$ cat src/rtl/receptor_sumador_if.sv
// Operand-issue and result-delivery bus between the pipelined adder environment
// and the receive-side checker, plus the checker's status outputs.
`timescale 1ns/1ps

interface receptor_sumador_if #(
  parameter int WIDTH = 4,
  parameter int IDX_W = 4,
  parameter int CNT_W = 8
) ();

  logic             op_valid;
  logic [WIDTH-1:0] dataA;
  logic [WIDTH-1:0] dataB;
  logic [IDX_W-1:0] op_idx;

  logic             res_valid;
  logic [WIDTH-1:0] sum30_dd;
  logic [IDX_W-1:0] idx_dd;

  logic             match;
  logic             mismatch;
  logic [1:0]       err_code;
  logic             err_sticky;
  logic [IDX_W:0]   pending;
  logic [CNT_W-1:0] ok_count;
  logic [CNT_W-1:0] bad_count;

  // The environment side issues operands and results and observes status
  modport master (
    output op_valid, dataA, dataB, op_idx,
    output res_valid, sum30_dd, idx_dd,
    input  match, mismatch, err_code, err_sticky, pending, ok_count, bad_count
  );

  modport slave (
    input  op_valid, dataA, dataB, op_idx,
    input  res_valid, sum30_dd, idx_dd,
    output match, mismatch, err_code, err_sticky, pending, ok_count, bad_count
  );

endinterface

$ cat src/rtl/receptor_sumador.sv
// Receive-side checker for the pipelined adder: scoreboards issued operand pairs
// by index and classifies each returned sum as match, mismatch or protocol error.
`timescale 1ns/1ps

module receptor_sumador #(
  parameter int WIDTH = 4,
  parameter int IDX_W = 4,
  parameter int CNT_W = 8
) (
  input  logic              clk,
  input  logic              reset_L,
  receptor_sumador_if.slave bus
);

  localparam int               DEPTH   = 2 ** IDX_W;
  localparam logic [CNT_W-1:0] CNT_MAX = '1;
  localparam logic [CNT_W-1:0] CNT_ONE = 1;

  typedef enum logic [1:0] {
    IDLE   = 2'd0,
    CHECK  = 2'd1,
    REPORT = 2'd2
  } state_t;

  state_t state, state_next;

  logic [WIDTH-1:0] sb_a [DEPTH];
  logic [WIDTH-1:0] sb_b [DEPTH];
  logic [DEPTH-1:0] sb_valid, sb_valid_next;

  logic             event_in;
  logic             entry_valid;
  logic             retire;
  logic             orphan;
  logic             same_idx;
  logic             collision;
  logic             is_match;
  logic             is_mismatch;
  logic             report;
  logic [WIDTH-1:0] expected;

  logic [IDX_W:0]   pending_q, pending_next;
  logic [CNT_W-1:0] ok_q, ok_next;
  logic [CNT_W-1:0] bad_q, bad_next;
  logic [CNT_W:0]   bad_sum;
  logic [1:0]       bad_inc;

  logic             match_q, match_next;
  logic             mismatch_q, mismatch_next;
  logic [1:0]       err_q, err_next;
  logic             sticky_q, sticky_next;

  // Classify this cycle's traffic against the pre-write scoreboard contents
  always_comb begin
    event_in    = bus.op_valid | bus.res_valid;
    entry_valid = sb_valid[bus.idx_dd];
    expected    = sb_a[bus.idx_dd] + sb_b[bus.idx_dd];
    retire      = bus.res_valid & entry_valid;
    orphan      = bus.res_valid & ~entry_valid;
    same_idx    = (bus.op_idx == bus.idx_dd);
    collision   = bus.op_valid & sb_valid[bus.op_idx] & ~(retire & same_idx);
    is_match    = retire & (bus.sum30_dd == expected);
    is_mismatch = retire & (bus.sum30_dd != expected);
    report      = retire | orphan | collision;
  end

  // Retire before write so a same-index retire+issue leaves the entry valid
  always_comb begin
    sb_valid_next = sb_valid;
    if (retire) begin
      sb_valid_next[bus.idx_dd] = 1'b0;
    end
    if (bus.op_valid) begin
      sb_valid_next[bus.op_idx] = 1'b1;
    end
  end

  // The registered state describes the output stage: REPORT while a pulse or
  // error is visible, CHECK after a silent evaluation, IDLE with no traffic.
  // Every state evaluates a new event immediately, so traffic never stalls.
  always_comb begin
    state_next = IDLE;
    unique case (state)
      IDLE: begin
        if (event_in) begin
          state_next = report ? REPORT : CHECK;
        end
      end
      CHECK: begin
        if (event_in) begin
          state_next = report ? REPORT : CHECK;
        end
      end
      REPORT: begin
        if (event_in) begin
          state_next = report ? REPORT : CHECK;
        end
      end
      default: state_next = IDLE;
    endcase
  end

  always_comb begin
    match_next    = 1'b0;
    mismatch_next = 1'b0;
    err_next      = 2'b00;
    if (state_next == REPORT) begin
      match_next    = is_match;
      mismatch_next = is_mismatch;
      err_next      = {collision, orphan};
    end
    sticky_next = sticky_q | mismatch_next | (err_next != 2'b00);
  end

  // Occupancy and saturating statistics
  always_comb begin
    pending_next = pending_q
                 + {{IDX_W{1'b0}}, (bus.op_valid & ~collision)}
                 - {{IDX_W{1'b0}}, retire};

    ok_next = ok_q;
    if (is_match && (ok_q != CNT_MAX)) begin
      ok_next = ok_q + CNT_ONE;
    end

    bad_inc  = {1'b0, (is_mismatch | orphan)} + {1'b0, collision};
    bad_sum  = {1'b0, bad_q} + {{(CNT_W-1){1'b0}}, bad_inc};
    bad_next = bad_sum[CNT_W] ? CNT_MAX : bad_sum[CNT_W-1:0];
  end

  always_ff @(posedge clk) begin
    if (reset_L) begin
      state      <= IDLE;
      sb_valid   <= '0;
      pending_q  <= '0;
      ok_q       <= '0;
      bad_q      <= '0;
      match_q    <= 1'b0;
      mismatch_q <= 1'b0;
      err_q      <= 2'b00;
      sticky_q   <= 1'b0;
    end else begin
      state      <= state_next;
      sb_valid   <= sb_valid_next;
      pending_q  <= pending_next;
      ok_q       <= ok_next;
      bad_q      <= bad_next;
      match_q    <= match_next;
      mismatch_q <= mismatch_next;
      err_q      <= err_next;
      sticky_q   <= sticky_next;
    end
  end

  // Operand storage needs no reset; the valid bits alone define occupancy
  always_ff @(posedge clk) begin
    if (!reset_L && bus.op_valid) begin
      sb_a[bus.op_idx] <= bus.dataA;
      sb_b[bus.op_idx] <= bus.dataB;
    end
  end

  assign bus.match      = match_q;
  assign bus.mismatch   = mismatch_q;
  assign bus.err_code   = err_q;
  assign bus.err_sticky = sticky_q;
  assign bus.pending    = pending_q;
  assign bus.ok_count   = ok_q;
  assign bus.bad_count  = bad_q;

endmodule

$ cat src/flat_wrapper.sv
// flat-port wrapper written by rule: the top's interface ports become plain ports
module receptor_sumador_flat 
#(
  parameter int WIDTH = 4,
  parameter int IDX_W = 4,
  parameter int CNT_W = 8
)
  (clk, reset_L, bus_op_valid, bus_dataA, bus_dataB, bus_op_idx, bus_res_valid, bus_sum30_dd, bus_idx_dd, bus_match, bus_mismatch, bus_err_code, bus_err_sticky, bus_pending, bus_ok_count, bus_bad_count);
  receptor_sumador_if #(.WIDTH(WIDTH), .IDX_W(IDX_W), .CNT_W(CNT_W)) bus_i ();
  input  logic clk;
  input  logic reset_L;
  input wire logic [$bits(bus_i.op_valid)-1:0] bus_op_valid;
  input wire logic [$bits(bus_i.dataA)-1:0] bus_dataA;
  input wire logic [$bits(bus_i.dataB)-1:0] bus_dataB;
  input wire logic [$bits(bus_i.op_idx)-1:0] bus_op_idx;
  input wire logic [$bits(bus_i.res_valid)-1:0] bus_res_valid;
  input wire logic [$bits(bus_i.sum30_dd)-1:0] bus_sum30_dd;
  input wire logic [$bits(bus_i.idx_dd)-1:0] bus_idx_dd;
  output wire logic [$bits(bus_i.match)-1:0] bus_match;
  output wire logic [$bits(bus_i.mismatch)-1:0] bus_mismatch;
  output wire logic [$bits(bus_i.err_code)-1:0] bus_err_code;
  output wire logic [$bits(bus_i.err_sticky)-1:0] bus_err_sticky;
  output wire logic [$bits(bus_i.pending)-1:0] bus_pending;
  output wire logic [$bits(bus_i.ok_count)-1:0] bus_ok_count;
  output wire logic [$bits(bus_i.bad_count)-1:0] bus_bad_count;
  assign bus_i.op_valid = bus_op_valid;
  assign bus_i.dataA = bus_dataA;
  assign bus_i.dataB = bus_dataB;
  assign bus_i.op_idx = bus_op_idx;
  assign bus_i.res_valid = bus_res_valid;
  assign bus_i.sum30_dd = bus_sum30_dd;
  assign bus_i.idx_dd = bus_idx_dd;
  assign bus_match = bus_i.match;
  assign bus_mismatch = bus_i.mismatch;
  assign bus_err_code = bus_i.err_code;
  assign bus_err_sticky = bus_i.err_sticky;
  assign bus_pending = bus_i.pending;
  assign bus_ok_count = bus_i.ok_count;
  assign bus_bad_count = bus_i.bad_count;
  receptor_sumador #(.WIDTH(WIDTH), .IDX_W(IDX_W), .CNT_W(CNT_W)) u_core (.clk(clk), .reset_L(reset_L), .bus(bus_i));
endmodule
$ cat config.mk
export PLATFORM = asap7
export DESIGN_NAME = receptor_sumador_flat
export DESIGN_NICKNAME = d
export VERILOG_FILES = /design/src/rtl/receptor_sumador_if.sv /design/src/rtl/receptor_sumador.sv /design/src/flat_wrapper.sv
export SDC_FILE = /design/constraint.sdc
export NUM_CORES = 1
export LEC_CHECK = 0
export BUFFER_PORTS_ARGS = -buffer_cell BUFx2_ASAP7_75t_R
export CAP_MARGIN = 20
export CORE_MARGIN = 1
export CORE_UTILIZATION = 66
export CORNER = TC
export DETAILED_ROUTE_END_ITERATION = 8
export PLACE_DENSITY = 0.94
export SYNTH_ARGS = -nofsm -noshare
export SYNTH_HDL_FRONTEND = slang
export SYNTH_SLANG_ARGS = --single-unit
$ cat constraint.sdc
# times in ps, capacitances in fF
create_clock -name clk -period 1210 [get_ports clk]
set_input_delay 242 -clock clk [delete_from_list [all_inputs] [get_ports clk]]
set_output_delay 242 -clock clk [all_outputs]
set_load 2 [all_outputs]
==> results.toml, run 1 <==
[clock_tree]
cts_setup_buffers = 0
clk-insertion-delay-late_ps = 88
ctsHoldBuffers = 0
cts_resized = 0
clock-root-buffer = "BUFx4"
cts_sinks = 172
cts_buffers = 17
clk_transition_reported_paths_ps = 17
clockBufferDepth = 2
h-tree-depth = 4
cts_tree = "done"

[floorplanning]
initial_utilization_pct = 67.04
fp.dieH_um = 15.93
io_pins = 50
die_area_um2 = 253.8
core-area_um2 = 191.1
rows = 51
die_x_um = 15.93

[synth]
syn_area_per_cell_um2 = 0.1258
yosysSeqAreaShare_pct = 39.15
netlist_area_um2 = 128.1
ys_warn_count = 1
syn_inst = 1018
synth_cell_types = 42
synthesis.nets = 1045
synth_seq_cells = 172

[routing]
drt_wl_total_um = 2506
drt-initial-drc-count = 378
vias_per_cell = 7.905
drt_pass1_iterations = 4
wl_per_cell_um = 2.212
ant_nets = 0
vias = 8956
drc_errors = 0

[cells_and_area]
n_fill_cell = 901
area_delta_synth_final_pct = 5.008
design_area_um2 = 134.5
final_core_util_pct = 70.40
drive_above_1_share_pct = 32.49
final_common_cell = "DFFHQNx1"
diodes = 0
nets = 1045
layout_common_cells = "172 x DFFHQNx1, 167 x NAND2x1, 125 x INVx1"

[worst_setup_path]
cp-end-kind = "register"
crit_fanout = 111
start_kind = "input pin"
critical_path_class = "in -> reg"
ff2ff_path_depth = 19
critPathRequiredTime_ps = 1275
worstPathArrival_ps = 996

[sta]
skew_ps = 6.663
post-route-period-util_pct = 76.98
setup_ws_ps = 278.5
rsz0062_at_grt = "no"
maxSlewViolCount = 80
final-hold-violation-count = 0
slew_headroom_pct = -5.787
max_freq_mhz = 1074
setup_tns_ps = 0
finalSetupViolCount = 0
fin_crit_ps = 931.5
worst_pin_slew_ps = 338.5

[global_routing]
grt-ovfl-total = 0
gr-usage-m3_pct = 25.47
grt_max_degree = 112
grtUsagem2_pct = 27.27
grtUsageTotal_pct = 12.08
grtUsagem4_pct = 3.345
grt_pass1_wl_um = 3889
grt_busiest_layer = "M2"
grt_pass1_vias = 7934

[job]
cap_viol_max_count = 0

[status]
status = "finished with violations"
violations = "slew limit"

[place]
place.gp.congestion = 0.5908
numPortBuffers = 49
dpl-instance-area_um2 = 128.1
place_hpwl_um = 1641
preCtsSetupSlack_ps = 222.0

[min_path]
hold_path.class = "reg -> reg"
min_path_cells = 1

[power]
power.total_uw = 544.0
power_density_mw_per_mm2 = 4044
max-vdd-ir-drop_mv = 1.310
p_leak_nw = 112.3
-- through the flow --
stage / hold slack (ps) / std cells
floorplan: 53.53 / 1018
global placement: 56.22 / 1101
detailed placement: 55.48 / 1101
CTS: 55.49 / 1133
global route: 56.88 / 1133
finish: 55.20 / 1133
-- power by group --
group,internal (mW),switching (mW),leakage [nW]
sequential,0.219,0.0221,38.7
combinational,0.0748,0.0601,64.3
clock,0.100,0.0676,9.29
total,0.394,0.150,112
-- synthesized netlist by cell type, drive strengths merged --
cell / count / area [um2]
OA21: 93 / 9.492
OA33: 12 / 1.750
OR5: 2 / 0.2479
AO33: 5 / 0.7290
AO221: 3 / 0.4374
OA211: 80 / 9.331
AOI21: 12 / 1.400
OAI21: 7 / 0.8165
AOI211: 2 / 0.3499
BUF: 70 / 6.867
AO31: 1 / 0.2333
DFFHQN: 172 / 50.16
NAND3: 4 / 0.6415
AND2: 19 / 1.662
XOR2: 5 / 0.8019
OR3: 35 / 3.062
AO32: 12 / 1.400
NAND2: 167 / 14.61
NOR2: 46 / 4.024
INV: 127 / 5.599
XNOR2: 16 / 2.610
FA: 3 / 0.6124
AO21: 75 / 6.576
OR2: 17 / 1.516
AND3: 18 / 1.604
AND4: 6 / 0.6269
AND5: 3 / 0.3499
OR4: 6 / 0.6124
-- layer usage --
| metal | routed length, um | vias to the layer above |
|---|---|---|
| M6 | 1 | 3 |
| M2 | 827 | 4711 |
| M4 | 356 | 65 |
| M1 | - | 3420 |
| M7 | 1 | - |
| M5 | 50 | 3 |
| M3 | 1268 | 754 |
-- cell families (layout without fill, tap and decap cells) --
group	count (synthesis)	after routing	share of synthesized area [%]
buffers and inverters	197	210	9.730
XOR/XNOR	21	21	2.663
AO/OA/AOI/OAI	302	302	25.38
adder cells (fa/ha/maj)	3	3	0.4780
AND/OR/NAND/NOR	323	323	22.60
flip-flops	172	172	39.15
-- flip-flops by register name, summed over array words and instances (netlist names) --
signal	count
u_core.bus.bad_count	8
u_core.bus.err_code	2
u_core.bus.err_sticky	1
u_core.bus.match	1
u_core.bus.mismatch	1
u_core.bus.ok_count	8
u_core.bus.pending	5
u_core.sb_a	64
u_core.sb_b	64
u_core.sb_valid	16
u_core.state	2
-- cell type report --
cell class              instances  area (um2)  area share, %
flip-flops and latches        172       50.16          37.28
multi-input cells             649       65.49          48.68
clock buffers                  26       5.642          4.194
clock inverters                 6      0.8311         0.6178
well taps                     102       2.974          2.211
inverters                     127       5.599          4.162
repair buffers                 51       3.835          2.850
-- worst paths after layout --
check / startpoint / to / slack (ps)
worst max-delay path: bus_idx_dd[0] / u_core.bus.bad_count[3] / 279
worst min-delay path: u_core.sb_a[11][2] / u_core.sb_a[11][2] / 55
worst max register to register: u_core.sb_b[3][0] / u_core.bus.bad_count[3] / 542
worst min register to register: u_core.sb_a[11][2] / u_core.sb_a[11][2] / 55
-- critical path: stages --
cell and delay, ps:
BUFx4 56, OA211x2 87, OA33x2 47, AND3x1 25
NAND2x1 18, FAx1 53, XNOR2x2 48, INVx1 10
AO21x2 23, NOR2x1 19, NAND2x1 24, OAI21x1 18
FAx1 38, INVx1 15, OR3x1 39, OR2x2 32
OR3x1 41, OR3x1 58, AOI21x1 19
Power figures use the tool's default switching activity.
==> run 2: changes to the inputs <==
ABC_AREA = 1   (was default)
CORE_UTILIZATION = 56   (was 66)
PLACE_DENSITY = 0.86   (was 0.94)
clock period = 840 ps   (was 1210 ps; I/O delays follow)
==> run 2 against run 1 <==
The run now ends clean. Setup slack worse by 190 ps. Power up 38%. First-iteration DRC count down 56%. Sequential power up 43%. Final cell count up 12%. Register-to-register slack worse by 290 ps. Area after synthesis up 9.6%. Clock power up 36%. Worst hold slack better by 5.4 ps.
==> results.toml, run 2 <==
[power]
p_sw_share_pct = 30.76
power_density_mw_per_mm2 = 5070
power.switching_uw = 230.1
p_leak_nw = 116.9
intPower_uw = 517.8
pwr-share-clk_pct = 30.6
combPwrFrac_pct = 23.3
seqPwrFrac_pct = 46.1
max-vdd-ir-drop_mv = 2.768

[clock_tree]
clockBufferDepth = 2
ctsHoldBuffers = 0
clk_transition_reported_paths_ps = 17
cts_tree = "done"
cts_setup_buffers = 0
cts_resized = 0
clk-insertion-delay-late_ps = 87
cts_sinks = 172
h-tree-depth = 4
clock-root-buffer = "BUFx4"
cts_buffers = 17

[synth]
synth_ff_type = "DFFHQNx1"
yosysSeqAreaShare_pct = 35.73
ys_warn_count = 1
synth_most_common_cell = "NOR2x1"
synthArstFlopShare_pct = 0
syn_inst = 1132
yosys.area.top_type = "DFFHQNx1"
yosys.area.top_type_share_pct = 35.73
synth_cell_types = 37
synth_seq_cells = 172
syn_area_per_cell_um2 = 0.1240
synthesis.nets = 1159
synth_common_cells = "229 x NOR2x1, 172 x DFFHQNx1, 121 x INVx1, 96 x NAND2x1, 86 x AO21x1"
synthTopCellsByArea = "DFFHQNx1 36%, NOR2x1 14%, OAI21x1 7.1%, NAND2x1 6.0%, AO21x1 5.4%"
netlist_area_um2 = 140.4

[sta]
final-hold-violation-count = 0
post-route-period-util_pct = 89.79
fin_crit_ps = 754.3
max_freq_mhz = 1326
hold_slack_ps = 60.55
maxSlewViolCount = 0
setup_tns_ps = 0
finalSetupViolCount = 0
worst_pin_slew_ps = 214.1
skew_ps = 7.276
slew_headroom_pct = 33.09
rsz0062_at_grt = "no"

[routing]
drt_wl_total_um = 2505
ant_nets = 0
vias_per_cell = 7.252
wl_m2_um = 984
wl_per_cell_um = 1.982
drt_pass1_iterations = 4
drt-initial-drc-count = 167
wl_m4_um = 219
drc_errors = 0
wl_m3_um = 1272
vias = 9167

[place]
place.gp.congestion = 0.5658
place_hpwl_um = 1703
numPortBuffers = 49

[worst_setup_path]
critPathRequiredTime_ps = 906
critical_path_class = "in -> reg"
crit_top_cell = "NOR2x1"
cp_slowest_cell = "FAx1"
cp-end-kind = "register"
crit_fanout = 71
start_kind = "input pin"
worstPathArrival_ps = 820
path_cells = "BUFx3, BUFx10, NOR2x1, OAI21x1, AOI21x1, NOR2x1, NAND2x1, NAND2x2, FAx1, XOR2x2, AOI21x1, NAND2x1, NOR2x1, AO21x1, FAx1, NAND2x1, NOR2x1, NAND2x1, NOR2x1, AND3x1, AND2x2, OA21x2"
slowest_delay_ps = 50

[cells_and_area]
nets = 1162
final_common_cell = "NOR2x1"
layout_common_cells = "229 x NOR2x1, 172 x DFFHQNx1, 121 x INVx1"
final-seq-area_um2 = 50.16
n_fill_cell = 1180
multi_input_area_um2 = 77.24
area_delta_synth_final_pct = 5.089
diodes = 0
drive_above_1_share_pct = 18.03
top_regs = "u_core.sb_a: 64 flops, u_core.sb_b: 64 flops, u_core.sb_valid: 16 flops"

[floorplanning]
core-area_um2 = 246.9
initial_utilization_pct = 56.86
die_area_um2 = 318.0
die_x_um = 17.83
io_pins = 50
rows = 58
fp.dieH_um = 17.83

[job]
cap_viol_max_count = 0

[global_routing]
grt_max_degree = 72
grtUsageTotal_pct = 9.603
grt_pass1_wl_um = 4025
grt_pass1_vias = 8291
grt-ovfl-total = 0

[status]
status = "finished clean"

[min_path]
hold_path.class = "reg -> reg"
[run 2: worst paths after layout]
path	startpoint	end	slack [ps]	cells after the start
setup / recovery	bus_idx_dd[0]	u_core.bus.bad_count[0]	86	22
setup reg to reg	u_core.sb_a[12][0]	u_core.bus.bad_count[0]	254	20
hold reg to reg	u_core.bus.pending[4]	u_core.bus.pending[4]	61	2
hold / removal	u_core.bus.pending[4]	u_core.bus.pending[4]	61	2
[run 2: routing by layer]
| metal | global-route usage, % | part of all wire (%) | vias to the layer above |
|---|---|---|---|
| M7 | 0 | 0 | - |
| M6 | 0 | 0 | 0 |
| M5 | 1.598 | 1.2 | 0 |
| M4 | 2.143 | 8.7 | 30 |
| M3 | 20.20 | 51 | 478 |
| M2 | 22.64 | 39 | 5009 |
| M1 | - | - | 3650 |
[run 2: cells by family after synthesis]
logic type	after synthesis	synth area share (%)
buffers and inverters	196	9.253
flip-flops	172	35.73
AO/OA/AOI/OAI	328	25.19
AND/OR/NAND/NOR	411	26.87
adder cells (fa/ha/maj)	3	0.4362
XOR/XNOR	22	2.524
[run 2: cell type report]
type | count | share of cell area, %
inverter | 126 | 3.864
multi-input combinational | 764 | 52.36
sequential | 172 | 34.00
clock buffer | 21 | 3.064
timing repair buffer | 54 | 2.846
clock inverter | 11 | 1.581
tap | 116 | 2.293
[run 2: worst max-delay path, delay by kind of cell]
kind / cells / cell delay, ps
buffers and inverters: 2 / 61
AND/OR/NAND/NOR: 12 / 294
adder cells (fa/ha/maj): 2 / 82
XOR/XNOR: 1 / 44
AO/OA/AOI/OAI: 5 / 104
[run 2: power groups by stage]
stage               sequential [mW]  combinational, mW  clock (mW)
floorplan                     0.350              0.162           0
global placement              0.353              0.171           0
detailed placement            0.353              0.173           0
CTS                           0.345              0.174       0.230
global route                  0.347              0.183       0.236
finish                        0.345              0.175       0.229
[run 2: per-stage QoR]
step	total power, mW	area [um2]	util (%)	instances	setup WS, ps
floorplan	0.5122	140.4	-	1132	133.0
CTS	0.7495	147.5	59.75	1264	138.1
global placement	0.5239	140.7	56.97	1232	60.85
global route	0.7669	147.5	59.75	1264	78.08
detailed placement	0.5264	140.7	56.97	1232	50.38
finish	0.7480	147.5	59.75	1264	85.74
==> run 3: changes to the inputs <==
ABC_AREA = default   (was 1)
==> run 3 against run 2 <==
First-iteration DRC count increased by 66%. Sequential power barely moved. Wire length grew 0.20%. Global-route usage up 0.59 points. Maximum frequency shrank 1.2%. Non-clock buffer count rose by 10. Critical path type unchanged. Largest cell class unchanged.
==> results.toml, run 3 (synthesized netlist as in run 1, its figures left out) <==
[cells_and_area]
layout.cells.non_filler = 1151
area_delta_synth_final_pct = 5.690
nets = 1058
diodes = 0
design_area_um2 = 135.4
layout_common_cells = "172 x DFFHQNx1, 167 x NAND2x1, 125 x INVx1"
top_regs = "u_core.sb_a: 64 flops, u_core.sb_b: 64 flops, u_core.sb_valid: 16 flops"
drive_above_1_share_pct = 33.14
final_common_cell = "DFFHQNx1"
final_core_util_pct = 60.52

[global_routing]
grt_max_degree = 33
grt_pass1_vias = 7915
grtUsageTotal_pct = 10.19
grt_pass1_wl_um = 3923
grt-ovfl-total = 0

[min_path]
min-delay-start = "u_core.sb_a[11][2]"
hold_path.class = "reg -> reg"

[floorplanning]
io_pins = 50
die_area_um2 = 293.3
fp.dieH_um = 17.13
core-area_um2 = 223.7
initial_utilization_pct = 57.26
die_x_um = 17.13
rows = 55

[worst_setup_path]
start_kind = "input pin"
crit_top_cell = "OR3x1"
slowest_delay_ps = 58
cp-end-kind = "register"
critPathRequiredTime_ps = 903
critical_path_class = "in -> reg"
crit_fanout = 32
rr_startpoint = "u_core.sb_b[1][0]"
path_cells = "BUFx2, INVx3, OA211x2, OA33x2, AND2x2, NAND2x1, FAx1, XNOR2x2, INVx1, AO21x2, NOR2x1, NAND2x1, OAI21x1, FAx1, INVx1, OR3x1, OR2x2, OR3x1, OR3x1, AOI21x1"
cp_slowest_cell = "OR3x1"
worstPathArrival_ps = 826
startpoint = "bus_idx_dd[1]"

[routing]
ant_nets = 0
drt_pass1_iterations = 4
drt_wl_total_um = 2510
vias = 8956
wl_per_cell_um = 2.181
vias_per_cell = 7.781
drc_errors = 0
drt-initial-drc-count = 277

[sta]
rsz0062_at_grt = "no"
maxSlewViolCount = 0
finalSetupViolCount = 0
setup_ws_ps = 76.74
slew_headroom_pct = 36.91
hold_slack_ps = 55.58
setup_tns_ps = 0
post-route-period-util_pct = 90.86
final-hold-violation-count = 0
skew_ps = 5.907
fin_crit_ps = 763.3
max_freq_mhz = 1310
worst_pin_slew_ps = 201.9

[clock_tree]
cts_setup_buffers = 0
cts_resized = 0
cts_sinks = 172
cts_tree = "done"
clk-insertion-delay-late_ps = 86
cts_buffers = 17
h-tree-depth = 4
clock-root-buffer = "BUFx4"
ctsHoldBuffers = 0
clk_transition_reported_paths_ps = 16
clockBufferDepth = 2

[power]
p_leak_nw = 113.3
power.total_uw = 766.9
power_density_mw_per_mm2 = 5664
max-vdd-ir-drop_mv = 2.104

[place]
place_hpwl_um = 1728
dp.cells = 1122
dpl-instance-area_um2 = 129.8
preCtsSetupSlack_ps = 6.005
numPortBuffers = 49
place.gp.congestion = 0.5884

[status]
status = "finished clean"

[job]
cap_viol_max_count = 0
## run 3: changes by cell type in the layout (fill, tap and decap cells not counted), moves of 16 or more
| cell | change |
|---|---|
| NOR2x1 | -183 |
| OA211x2 | +79 |
| AOI21x1 | -47 |
| OA21x2 | +32 |
| NAND2x1 | +71 |
| OR2x2 | +16 |
| OAI21x1 | -78 |
## run 3: worst paths after layout
path                                  end  slack [ps]  cells past startpoint
setup reg to reg  u_core.bus.bad_count[1]         189                     19
hold reg to reg        u_core.sb_a[11][2]          56                      1
hold / removal         u_core.sb_a[11][2]          56                      1
setup / recovery  u_core.bus.bad_count[1]          77                     20
## run 3: layout make-up
cell class / count / area (um2)
Fill cell: 1050 / 88.33
Clock inverter: 2 / 0.1458
Inverter: 127 / 5.599
Timing Repair Buffer: 64 / 5.322
Clock buffer: 27 / 5.482
Sequential cell: 172 / 50.16
Tap cell: 110 / 3.208
Multi-Input combinational cell: 649 / 65.49
## run 3: critical path, delay by kind of cell
kind | cells | cell delay, ps
AO/OA/AOI/OAI | 5 | 159
XOR/XNOR | 1 | 48
adder cells (fa/ha/maj) | 2 | 94
buffers and inverters | 4 | 97
AND/OR/NAND/NOR | 8 | 249
## run 3: metal layers
layer	wire, um	track usage (%)
M7	0	0
M6	0	0
M5	37	1.818
M4	303	2.204
M3	1252	20.71
M2	916	24.77
## run 3: power breakdown
part / switching, mW / internal, mW
sequential: 0.0319 / 0.316
combinational: 0.0863 / 0.110
clock: 0.0871 / 0.136
